--- src/rtl/mux_scan_n_to_1.sv ---
// Registered N-to-1 channel multiplexer with manual select and an auto-scan mode.
// In scan mode an internal channel counter sweeps all inputs, holding each one
// for DWELL enabled cycles. Outputs carry data, the channel tag, a valid flag and
// a one-cycle wrap pulse on the last output of each sweep.
module mux_scan_n_to_1 #(
  parameter int unsigned N_CH  = 4,
  parameter int unsigned WIDTH = 8,
  parameter int unsigned DWELL = 4
) (
  input  logic                      clk_i,
  input  logic                      rst_i,
  input  logic [N_CH*WIDTH-1:0]     in_i,
  input  logic [$clog2(N_CH)-1:0]   sel_i,
  input  logic                      mode_i,
  input  logic                      en_i,
  output logic [WIDTH-1:0]          out_o,
  output logic [$clog2(N_CH)-1:0]   out_ch_o,
  output logic                      out_valid_o,
  output logic                      wrap_o
);

  localparam int unsigned SEL_W = $clog2(N_CH);
  localparam int unsigned DW_W  = (DWELL > 1) ? $clog2(DWELL) : 1;

  localparam logic [SEL_W:0]   NumCh  = (SEL_W + 1)'(N_CH);
  localparam logic [SEL_W-1:0] LastCh = SEL_W'(N_CH - 1);
  localparam logic [DW_W-1:0]  LastDw = DW_W'(DWELL - 1);

  logic [WIDTH-1:0] chans [N_CH];

  logic [WIDTH-1:0] out_q, out_d;
  logic [SEL_W-1:0] out_ch_q, out_ch_d;
  logic             out_valid_q, out_valid_d;
  logic             wrap_q, wrap_d;
  logic [SEL_W-1:0] ch_cnt_q, ch_cnt_d;
  logic [DW_W-1:0]  dwell_cnt_q, dwell_cnt_d;
  logic             mode_q, mode_d;

  // Scan position used this edge; a scan-entry edge behaves as if counters were zero.
  logic [SEL_W-1:0] cur_ch;
  logic [DW_W-1:0]  cur_dw;

  for (genvar k = 0; k < N_CH; k++) begin : g_chan
    assign chans[k] = in_i[k*WIDTH +: WIDTH];
  end

  // Next-state for outputs, scan counters and registered mode.
  always_comb begin
    out_d       = out_q;
    out_ch_d    = out_ch_q;
    out_valid_d = 1'b0;
    wrap_d      = 1'b0;
    ch_cnt_d    = ch_cnt_q;
    dwell_cnt_d = dwell_cnt_q;
    mode_d      = mode_q;
    cur_ch      = mode_q ? ch_cnt_q : '0;
    cur_dw      = mode_q ? dwell_cnt_q : '0;

    if (en_i) begin
      mode_d = mode_i;
      if (!mode_i) begin
        out_ch_d = sel_i;
        if ({1'b0, sel_i} < NumCh) begin
          out_d       = chans[sel_i];
          out_valid_d = 1'b1;
        end else begin
          out_d = '0;
        end
      end else begin
        out_d       = chans[cur_ch];
        out_ch_d    = cur_ch;
        out_valid_d = 1'b1;
        wrap_d      = (cur_ch == LastCh) && (cur_dw == LastDw);
        if (cur_dw == LastDw) begin
          dwell_cnt_d = '0;
          ch_cnt_d    = (cur_ch == LastCh) ? '0 : cur_ch + SEL_W'(1);
        end else begin
          dwell_cnt_d = cur_dw + DW_W'(1);
          ch_cnt_d    = cur_ch;
        end
      end
    end
  end

  // State registers with synchronous active-high reset.
  always_ff @(posedge clk_i) begin
    if (rst_i) begin
      out_q       <= '0;
      out_ch_q    <= '0;
      out_valid_q <= 1'b0;
      wrap_q      <= 1'b0;
      ch_cnt_q    <= '0;
      dwell_cnt_q <= '0;
      mode_q      <= 1'b0;
    end else begin
      out_q       <= out_d;
      out_ch_q    <= out_ch_d;
      out_valid_q <= out_valid_d;
      wrap_q      <= wrap_d;
      ch_cnt_q    <= ch_cnt_d;
      dwell_cnt_q <= dwell_cnt_d;
      mode_q      <= mode_d;
    end
  end

  assign out_o       = out_q;
  assign out_ch_o    = out_ch_q;
  assign out_valid_o = out_valid_q;
  assign wrap_o      = wrap_q;

endmodule

--- config.mk ---
export PLATFORM = ihp-sg13g2
export DESIGN_NAME = mux_scan_n_to_1
export DESIGN_NICKNAME = d
export VERILOG_FILES = /design/src/rtl/mux_scan_n_to_1.sv
export SDC_FILE = /design/constraint.sdc
export NUM_CORES = 1
export LEC_CHECK = 0
export BUFFER_PORTS_ARGS = -buffer_cell sg13g2_buf_2
export CORE_ASPECT_RATIO = 0.8
export CORE_MARGIN = 17
export CORE_UTILIZATION = 48
export DETAILED_ROUTE_END_ITERATION = 10
export GPL_TIMING_DRIVEN = 0
export PLACE_DENSITY = 0.81
export SYNTH_ARGS = -nofsm -noshare
export SYNTH_HDL_FRONTEND = slang
export SYNTH_SLANG_ARGS = --single-unit
--- constraint.sdc ---
create_clock -name clk_i -period 0.9 [get_ports clk_i]
set_input_delay 0.09 -clock clk_i [delete_from_list [all_inputs] [get_ports clk_i]]
set_output_delay 0.09 -clock clk_i [all_outputs]
set_load 0.02 [all_outputs]
==> metrics.cfg, run 1 <==
[power_and_ir_drop]
p_int_uw = 1460
power.share.combinational_pct = 19.4
p_sw_uw = 412
design_power_total_uw = 1880
power.sequential.fraction_pct = 57.6
p_clk_share_pct = 22.9
netSwitchingFraction_pct = 21.9
max-vdd-ir-drop_uv = 8680
power.leakage_uw = 0.131
power.density_cell_area_nw_per_um2 = 514

[final_layout]
n_antenna_cell = 0
fraction_of_final_layout_cells_with_drive_strength_greater_than_1_pct = 29.4
non_filler_instance_count_after_layout = 279
nNetsFinal = 316
final_area_um2 = 3650
area_growth_pct = 38.8

[clock_network]
cts_tree = built
total_number_of_clock_tree_sinks = 17
post_cts_hold_buffer_count = 0
cts_inserted_buffers = 5
clock_tree.htree_level_count = 2
cts.path.max_buffers = 2
worst_skew_pair.late_latency_ps = 200
cts_root_buffer = sg13g2_buf_4
clk_transition_reported_paths_ps = 50

[logic_synthesis]
synthSimpleGateAreaFrac_pct = 26.5
synth-seq-cells = 17
post_synth_instance_area_um2 = 2630
avgSynthCellArea_um2 = 14.2
synth_compound_area_share_pct = 21.4
yosysTopAreaCell = sg13g2_dfrbpq_1
synth_warnings = 1
synth-xor-area-share_pct = 0
post_synth_cell_types = 26
synthMuxAreaShare_pct = 10.4
ys_seq_area_share_pct = 31.6
synth_largest_type_area_fraction_pct = 31.6
synth_comb_area_leader = simple AND/OR/NAND/NOR gates
yosysMostFrequentCell = sg13g2_o21ai_1
post_synth_most_frequent_cells = sg13g2_o21ai_1, sg13g2_dfrbpq_1, sg13g2_nand2_1
synth_area_leaders = sg13g2_dfrbpq_1, sg13g2_mux2_1, sg13g2_o21ai_1
synth-main-ff-cell = sg13g2_dfrbpq_1
postSynthCellCount = 185

[placement]
number_of_buffer_cells_added_on_primary_ports = 48
postPlaceCellArea_um2 = 3270
placed_wire_length_estimate_mm = 5.37
routabilityCongestion = 0.514
placed_cell_count = 261

[drt]
metal3_layer_wire_length_in_the_routed_design_mm = 3.32
wl_per_cell_um = 25.3
firstDrtPassIters = 4
drc = 0
dr_wl_metal4_um = 254
routedLengthmetal2_mm = 3.49
route.detailed.vias_per_inst = 5.98
via_count = 1668
detail_route.wirelength_mm = 7.07
antenna_violating_nets_post_route = 0
detail_route.iter0.violations = 126

[sta]
pins_over_their_fanout_limit = 0
post-route-worst-setup-slack_ps = -52.7
report.final.slew_viol_count = 0
finalHoldWorstSlack_ps = 56.4
achievable-frequency_ghz = 1.05
setup_total_neg_slack_ps = -106
final-hold-violation-count = 0
finalClockSkew_ps = 12.9
setup_viol = 6
grt_setup_unrepaired = yes
post-route-min-period_ps = 953
worst_slew_margin_rel_pct = 91.7
fin_crit_sh_pct = 106
worst_max_slew_pin_slew_ps = 207

[critical_path]
critPathLaunch = ch_cnt_q[0]
ff2ff_setup_slack_ps = -50
worst_setup_path_end_kind = flop
critical_path.endpoint = ch_cnt_q[1]
startpoint_type = flop
worstPathRequired_ps = 970
critical_path_peak_fanout = 8
reg2reg_depth = 7
worstSetupPathType = flop to flop
worst_r2r_endpoint = ch_cnt_q[1]
regToRegStartpoint = ch_cnt_q[0]
critical_path_arrival_ps = 1020

[die]
floorplan.die.height_um = 100
tap-cell-count = 0
chipWidth_um = 117
std_cell_rows = 17
design.core.area_um2 = 5270
top_level_ports = 50
initial_core_util_pct = 49.9
dieArea_um2 = 11700

[global_route]
via_count_of_the_first_global_routing_pass = 1687
number_of_antenna_violations_at_the_first_check_in_global_routing = 0
grt.overflow.total = 0
grt_first_pass_wirelength_mm = 10.8
grt.total_usage_pct = 8.49
maximum_number_of_pins_on_one_net_before_global_route_repair = 9

[job]
cap_violations = 0

[min_path]
worstHoldPathType = input port to flop

[run_status]
violations_in_the_final_reports = negative setup slack
status = complete, but fails checks

==> stage by stage <==
| stage | utilization, % | setup WS (ps) |
|---|---|---|
| finish | 69.3 | -52.7 |
| global route | 69.3 | -110 |
| CTS | 67.7 | -47.5 |
| detailed placement | 62.0 | -371 |
| global placement | 60.4 | 0.495 |
| floorplan | - | 90.6 |
==> cell usage in the layout, fill, tap and decap left out, drive strengths merged <==
cell / Yosys / layout
a21o: 7 / 7
a21oi: 14 / 14
a221oi: 9 / 9
a22oi: 5 / 5
and2: 7 / 7
and3: 3 / 3
and4: 1 / 1
buf: 14 / 89
dfrbpq: 17 / 17
inv: 8 / 11
mux2: 13 / 13
mux4: 1 / 1
nand2: 16 / 16
nand2b: 9 / 9
nand3: 12 / 12
nand3b: 3 / 3
nand4: 3 / 3
nor2: 9 / 9
nor2b: 10 / 10
nor3: 5 / 5
o21ai: 18 / 18
tiehi: 1 / 17
==> layout make-up <==
class | count | area [µm²]
clock buffer | 5 | 72.6
inverter | 8 | 43.5
timing repair buffer | 72 | 793
fill | 259 | 1620
buffer | 12 | 210
clock inverter | 3 | 16.3
multi-input combinational | 145 | 1560
tie | 17 | 123
sequential | 17 | 838
==> state kept, by name, summed over array words and instances, names as in the netlist <==
signal	cells
ch_cnt_q	2
dwell_cnt_q	2
wrap_o	1
out_ch_o	2
mode_q	1
out_valid_o	1
out_o	8
==> cell families (layout without fill, tap and decap cells) <==
family          count (synthesis)  in the layout
compound gates                 53             53
mux                            14             14
simple gates                   78             78
other cells                     1             17
buf+inv                        22            100
flops                          17             17
==> power groups by stage <==
stage	registers (µW)	clock network [µW]	logic [µW]
2_1_floorplan	1110	0	170
3_3_place_gp	1090	0	313
4_1_cts	1080	434	348
5_1_grt	1080	477	395
3_5_place_dp	1090	0	329
6_report	1080	431	364
==> worst min path at each step <==
stage,start,endpoint,slack [ps],cells after the start
2_1_floorplan,rst_i,out_valid_o,150,1
3_3_place_gp,rst_i,out_valid_o,240,2
3_5_place_dp,rst_i,out_valid_o,240,2
4_1_cts,rst_i,out_valid_o,40,2
5_1_grt,rst_i,out_valid_o,50,2
6_report,rst_i,out_valid_o,60,2
==> layer usage <==
metal   up-vias  track usage, %  share of wire [%]
Metal1      844               -                  -
Metal2      764            21.5                 49
Metal3       60            13.7                 47
Metal4        0               0                3.6
Metal5        -               0                  0
==> critical path, cell delays in order (launching register included) <==
cell	delay (ps)
sg13g2_dfrbpq_2	220
sg13g2_buf_16	90
sg13g2_buf_16	70
sg13g2_buf_16	70
sg13g2_nand3_1	90
sg13g2_nor3_1	120
sg13g2_o21ai_1	90
sg13g2_a21oi_1	70
==> what timing repair did <==
action / in CTS / in global routing
setup buffers: 3 / 9
hold endpoints to repair: 0 / 0
setup endpoints to repair: 15 / 11
pin swaps: 11 / 11
gates resized for setup: 25 / 6
Note: power is estimated with default switching activity, not from simulation.
==> inputs of run 2 (changes only) <==
- REMOVE_ABC_BUFFERS: not set -> 1
==> metrics.cfg, run 2 (synthesized netlist as in run 1, its figures left out) <==
[critical_path]
worstSetupPathType = flop to flop  ; unchanged
startpoint_type = flop  ; unchanged
critical_path_peak_fanout = 5  ; was 8
worst_setup_path_end_kind = flop  ; unchanged
worst_r2r_endpoint = out_o[4]  ; was ch_cnt_q[1]
reg2reg_depth = 7  ; unchanged
worstPathRequired_ps = 970  ; about the same
cp_top_family = compound AO/OA/AOI/OAI gates  ; was buffers and inverters
regToRegStartpoint = ch_cnt_q[0]  ; unchanged
worstSetupPathDepth = 7  ; unchanged
crit_chain = buf_8, buf_16, buf_1, mux2_1, o21ai_1, a21o_1, a21oi_2  ; was buf_16, buf_16, buf_16, nand3_1, nor3_1, o21ai_1, a21oi_1
standard_cell_with_the_maximum_stage_delay_on_the_critical_path = sg13g2_dfrbpq_2  ; unchanged
timing.critical_path.buf_inv = 3  ; unchanged
critical_path_arrival_ps = 1020  ; about the same
ff2ff_setup_slack_ps = -50  ; about the same
slowest_delay_ps = 200  ; was 220 ps

[global_route]
grt_first_pass_wirelength_mm = 10.6  ; was 10.8 mm
maximum_number_of_pins_on_one_net_before_global_route_repair = 9  ; unchanged
grt.total_usage_pct = 8.41  ; was 8.49%
via_count_of_the_first_global_routing_pass = 1645  ; was 1687
number_of_antenna_violations_at_the_first_check_in_global_routing = 0  ; unchanged
grt.overflow.total = 0  ; unchanged

[drt]
drc = 0  ; unchanged
detail_route.wirelength_mm = 6.91  ; was 7.07 mm
detail_route.iter0.violations = 114  ; was 126
firstDrtPassIters = 4  ; unchanged
wl_per_cell_um = 24.5  ; was 25.3 µm
via_count = 1683  ; was 1668
antenna_violating_nets_post_route = 0  ; unchanged
route.detailed.vias_per_inst = 5.97  ; was 5.98

[final_layout]
final_cell_mix = sg13g2_buf_2, sg13g2_buf_1, sg13g2_o21ai_1, sg13g2_tiehi  ; was sg13g2_buf_2, sg13g2_o21ai_1, sg13g2_tiehi, sg13g2_buf_1, sg13g2_nand2_1
final_core_utilization_pct = 67.1  ; was 69.3%
n_antenna_cell = 0  ; unchanged
layout_commonest_cell = sg13g2_buf_2  ; unchanged
area_growth_pct = 34.5  ; was 38.8%
fraction_of_final_layout_cells_with_drive_strength_greater_than_1_pct = 27.3  ; was 29.4%
final_area_um2 = 3540  ; was 3650 µm²
non_filler_instance_count_after_layout = 282  ; was 279
largest_register_ffs = 8  ; unchanged
nNetsFinal = 319  ; was 316

[clock_network]
worst_skew_pair.late_latency_ps = 200  ; about the same
cts_tree = built  ; unchanged
clock_tree.htree_level_count = 2  ; unchanged
clk_transition_reported_paths_ps = 40  ; was 50 ps
total_number_of_clock_tree_sinks = 17  ; unchanged
cts_root_buffer = sg13g2_buf_4  ; unchanged
cts.path.max_buffers = 2  ; unchanged
post_cts_hold_buffer_count = 0  ; unchanged
cts_inserted_buffers = 5  ; unchanged

[power_and_ir_drop]
design_power_total_uw = 1850  ; was 1880 µW
power.share.combinational_pct = 18.4  ; was 19.4%
max-vdd-ir-drop_uv = 5210  ; was 8680 µV
power.sequential.fraction_pct = 58.7  ; was 57.6%
netSwitchingFraction_pct = 21.7  ; was 21.9%
p_clk_share_pct = 22.9  ; about the same
power.leakage_uw = 0.130  ; was 0.131 µW
p_sw_uw = 402  ; was 412 µW
p_int_uw = 1450  ; was 1460 µW
power.density_cell_area_nw_per_um2 = 522  ; was 514 nW/µm²

[sta]
final-hold-violation-count = 0  ; unchanged
finalClockSkew_ps = 12.6  ; was 12.9 ps
pins_over_their_fanout_limit = 0  ; unchanged
fin_crit_sh_pct = 106  ; about the same
setup_viol = 8  ; was 6
achievable-frequency_ghz = 1.05  ; about the same
worst_max_slew_pin_slew_ps = 223  ; was 207 ps
worst_slew_margin_rel_pct = 91.1  ; was 91.7%
finalHoldWorstSlack_ps = 113  ; was 56.4 ps
post-route-min-period_ps = 953  ; about the same
post-route-worst-setup-slack_ps = -52.9  ; was -52.7 ps
report.final.slew_viol_count = 0  ; unchanged
grt_setup_unrepaired = yes  ; unchanged

[min_path]
holdPathEnd = out_o[0]  ; was out_valid_o
worstHoldPathType = input port to flop  ; unchanged
hold_path.startpoint = in_i[16]  ; was rst_i
min_delay_path_depth = 3  ; was 2

[die]
std_cell_rows = 17  ; unchanged
floorplan.die.height_um = 100  ; unchanged
initial_core_util_pct = 49.9  ; unchanged
dieArea_um2 = 11700  ; unchanged
top_level_ports = 50  ; unchanged
chipWidth_um = 117  ; unchanged
tap-cell-count = 0  ; unchanged
design.core.area_um2 = 5270  ; unchanged

[job]
cap_violations = 0  ; unchanged

[placement]
postPlaceCellArea_um2 = 3130  ; was 3270 µm²
number_of_buffer_cells_added_on_primary_ports = 49  ; was 48
placed_wire_length_estimate_mm = 5.15  ; was 5.37 mm
placed_cell_count = 257  ; was 261
routabilityCongestion = 0.491  ; was 0.514

[run_status]
status = complete, but fails checks  ; unchanged
violations_in_the_final_reports = negative setup slack  ; unchanged

-- run 2: cell types whose count changed in the layout (fill, tap and decap cells not counted) --
cell            previous run  this run
sg13g2_and4_2              0         1
sg13g2_buf_4               8         6
sg13g2_buf_8               5         7
sg13g2_and4_1              1         0
sg13g2_buf_16              5         1
sg13g2_buf_2              55        52
sg13g2_nand2_1            15        14
sg13g2_buf_1              16        26
sg13g2_nand2_2             1         2
-- run 2: worst max path at each step --
stage / to / start / slack (ps)
finish: out_o[4] / ch_cnt_q[0] / -50
global route: out_o[7] / ch_cnt_q[0] / -120
CTS: out_o[7] / ch_cnt_q[0] / -40
detailed placement: out_o[7] / ch_cnt_q[0] / -350
global placement: out_o[0] / ch_cnt_q[0] / -280
floorplan: out_o[2] / ch_cnt_q[0] / -50
-- run 2: metrics by stage --
stage	setup TNS, ps	setup slack (ps)
floorplan	-132	-47.7
global placement	-2030	-279
detailed placement	-3010	-347
CTS	-123	-35.7
global route	-790	-117
finish	-172	-52.9
-- run 2: cell type report --
type | instances | area [µm²]
Clock buffer | 5 | 72.6
Clock inverter | 3 | 16.3
Fill cell | 284 | 1730
Inverter | 8 | 43.5
Multi-Input combinational cell | 145 | 1560
Sequential cell | 17 | 838
Tie cell | 17 | 123
Timing Repair Buffer | 87 | 885
-- run 2: power groups by stage --
stage               sequential [µW]  clock [µW]  combinational, µW
finish                         1080         423                341
CTS                            1080         430                322
global placement               1100           0                286
global route                   1090         470                373
detailed placement             1090           0                316
floorplan                      1110           0                132
-- run 2: metal layers --
layer,up-vias,wire length (µm),track usage (%)
Metal1,855,-,-
Metal2,746,3530,23.1
Metal3,82,2910,12.4
Metal4,0,470,0
Metal5,-,0,0
-- run 2: repair_timing --
action,in CTS,in global routing
pin swaps,7,7
resized for setup,22,14
setup endpoints to repair,11,12
setup buffers,8,11
-- run 2: worst register-to-register path: cells and delay by family, from the launching register on --
kind	cells	stage delay (ps)
flip-flops	1	200
multiplexers	1	160
buffers and inverters	3	230
AO/OA/AOI/OAI	3	240
==> inputs of run 3 (changes only) <==
- PLACE_DENSITY: 0.81 -> not set
- PLACE_DENSITY_LB_ADDON: not set -> 0.1
==> metrics.cfg, run 3 (synthesized netlist as in run 1, its figures left out) <==
[sta]
worst_slew_margin_rel_pct = 90.1  ; was 91.1%
pins_over_their_fanout_limit = 0  ; unchanged
grt_setup_unrepaired = yes  ; unchanged
worst_max_slew_pin_slew_ps = 249  ; was 223 ps
report.final.slew_viol_count = 0  ; unchanged
setup_viol = 7  ; was 8
final-hold-violation-count = 0  ; unchanged
finalHoldWorstSlack_ps = 126  ; was 113 ps
post-route-worst-setup-slack_ps = -51.3  ; was -52.9 ps
achievable-frequency_ghz = 1.05  ; about the same
finalClockSkew_ps = 6.86  ; was 12.6 ps
fin_crit_sh_pct = 106  ; about the same
post-route-min-period_ps = 951  ; was 953 ps

[clock_network]
cts_root_buffer = sg13g2_buf_4  ; unchanged
cts_tree = built  ; unchanged
clk_transition_reported_paths_ps = 40  ; about the same
cts_inserted_buffers = 5  ; unchanged
worst_skew_pair.late_latency_ps = 190  ; was 200 ps
clock_tree.htree_level_count = 2  ; unchanged
total_number_of_clock_tree_sinks = 17  ; unchanged
post_cts_hold_buffer_count = 0  ; unchanged
cts.path.max_buffers = 2  ; unchanged

[die]
chipWidth_um = 117  ; unchanged
floorplan.die.height_um = 100  ; unchanged
tap-cell-count = 0  ; unchanged
std_cell_rows = 17  ; unchanged
design.core.area_um2 = 5270  ; unchanged
top_level_ports = 50  ; unchanged
dieArea_um2 = 11700  ; unchanged
initial_core_util_pct = 49.9  ; unchanged

[global_route]
grt_first_pass_wirelength_mm = 11.2  ; was 10.6 mm
maximum_number_of_pins_on_one_net_before_global_route_repair = 9  ; unchanged
grt.total_usage_pct = 8.61  ; was 8.41%
number_of_antenna_violations_at_the_first_check_in_global_routing = 0  ; unchanged
via_count_of_the_first_global_routing_pass = 1705  ; was 1645
grt.overflow.total = 0  ; unchanged

[final_layout]
area_growth_pct = 29.6  ; was 34.5%
largest_register_ffs = 8  ; unchanged
final_core_utilization_pct = 64.7  ; was 67.1%
nNetsFinal = 309  ; was 319
final_area_um2 = 3410  ; was 3540 µm²
n_antenna_cell = 0  ; unchanged
fraction_of_final_layout_cells_with_drive_strength_greater_than_1_pct = 27.6  ; was 27.3%
final_cell_mix = sg13g2_buf_2, sg13g2_o21ai_1, sg13g2_tiehi, sg13g2_buf_1  ; was sg13g2_buf_2, sg13g2_buf_1, sg13g2_o21ai_1, sg13g2_tiehi
non_filler_instance_count_after_layout = 272  ; was 282
layout_commonest_cell = sg13g2_buf_2  ; unchanged

[power_and_ir_drop]
design_power_total_uw = 1820  ; was 1850 µW
power.density_cell_area_nw_per_um2 = 533  ; was 522 nW/µm²
max-vdd-ir-drop_uv = 11400  ; was 5210 µV
power.leakage_uw = 0.137  ; was 0.130 µW

[placement]
postPlaceCellArea_um2 = 3130  ; unchanged
placed_cell_count = 257  ; unchanged
routabilityCongestion = 0.542  ; was 0.491
placed_wire_length_estimate_mm = 5.38  ; was 5.15 mm
number_of_buffer_cells_added_on_primary_ports = 49  ; unchanged

[critical_path]
worstPathRequired_ps = 960  ; was 970 ps
reg2reg_depth = 7  ; unchanged
startpoint_type = flop  ; unchanged
regToRegStartpoint = ch_cnt_q[0]  ; unchanged
standard_cell_with_the_maximum_stage_delay_on_the_critical_path = sg13g2_dfrbpq_2  ; unchanged
crit_chain = buf_8, buf_16, buf_1, mux2_1, o21ai_1, a21o_1, a21oi_2  ; unchanged
critical_path_peak_fanout = 5  ; unchanged
critPathLaunch = ch_cnt_q[0]  ; unchanged
worstSetupPathType = flop to flop  ; unchanged
slowest_delay_ps = 200  ; about the same
ff2ff_setup_slack_ps = -50  ; about the same
worst_setup_path_end_kind = flop  ; unchanged
critical_path_arrival_ps = 1010  ; was 1020 ps
worst_r2r_endpoint = out_o[4]  ; unchanged

[min_path]
worstHoldPathType = input port to flop  ; unchanged
hold_path.startpoint = in_i[16]  ; unchanged
min_delay_path_depth = 3  ; unchanged
holdPathEnd = out_o[0]  ; unchanged

[drt]
antenna_violating_nets_post_route = 0  ; unchanged
firstDrtPassIters = 4  ; unchanged
detail_route.wirelength_mm = 7.02  ; was 6.91 mm
wl_per_cell_um = 25.8  ; was 24.5 µm
route.detailed.vias_per_inst = 6.24  ; was 5.97
drc = 0  ; unchanged
detail_route.iter0.violations = 225  ; was 114
via_count = 1697  ; was 1683

[job]
cap_violations = 0  ; unchanged

[run_status]
status = complete, but fails checks  ; unchanged
violations_in_the_final_reports = negative setup slack  ; unchanged

run 3: cell types whose count changed in the layout (fill, tap and decap cells not counted), sizes merged:
cell / delta
buf: -10
run 3: final cells by class:
class                   count  area (µm²)
clock buffers               5        72.6
clock inverters             3        16.3
fillers                   285        1860
inverters                   8        43.5
multi-input cells         145        1560
flip-flops and latches     17         836
tie cells                  17         123
repair buffers             77         758
run 3: per-layer routing:
| layer | up-vias | track usage [%] | wire length, µm | part of all wire (%) |
|---|---|---|---|---|
| Metal5 | - | 0 | 0 | 0 |
| Metal1 | 841 | - | - | - |
| Metal2 | 749 | 24.0 | 3520 | 50 |
| Metal4 | 0 | 0.829 | 568 | 8.1 |
| Metal3 | 107 | 11.8 | 2940 | 42 |
run 3: repair_timing:
item                                    CTS  global route
gates resized for setup                  22             7
endpoints found under the setup margin   14            12
setup buffers                             8             1
pin swaps                                10             7
run 3: power by group:
group / switching (µW) / internal, µW
registers: 16.5 / 1070
logic: 177 / 159
clock network: 184 / 214
total: 378 / 1440
run 3: how the worst max path moves through the flow:
stage	endpoint	slack, ps	depth (start not counted)
after floorplan	out_o[2]	-50	4
after global placement	out_o[0]	-300	4
after detailed placement	out_o[0]	-400	6
after CTS	out_o[3]	-40	7
after global routing	out_o[7]	-80	7
final	out_o[4]	-50	7
run 3: critical path, delay by kind of cell, from the launching register on:
kind                   cells  cell delay [ps]
AOI/OAI and AO/OA          3              240
DFF                        1              200
muxes                      1              160
buffers and inverters      3              230
run 3: per-stage QoR:
stage          setup slack (ps)  setup TNS [ps]
2_1_floorplan             -47.7            -132
3_3_place_gp               -299           -2130
3_5_place_dp               -397           -3750
4_1_cts                   -41.5            -200
5_1_grt                   -84.8            -631
6_report                  -51.3            -185
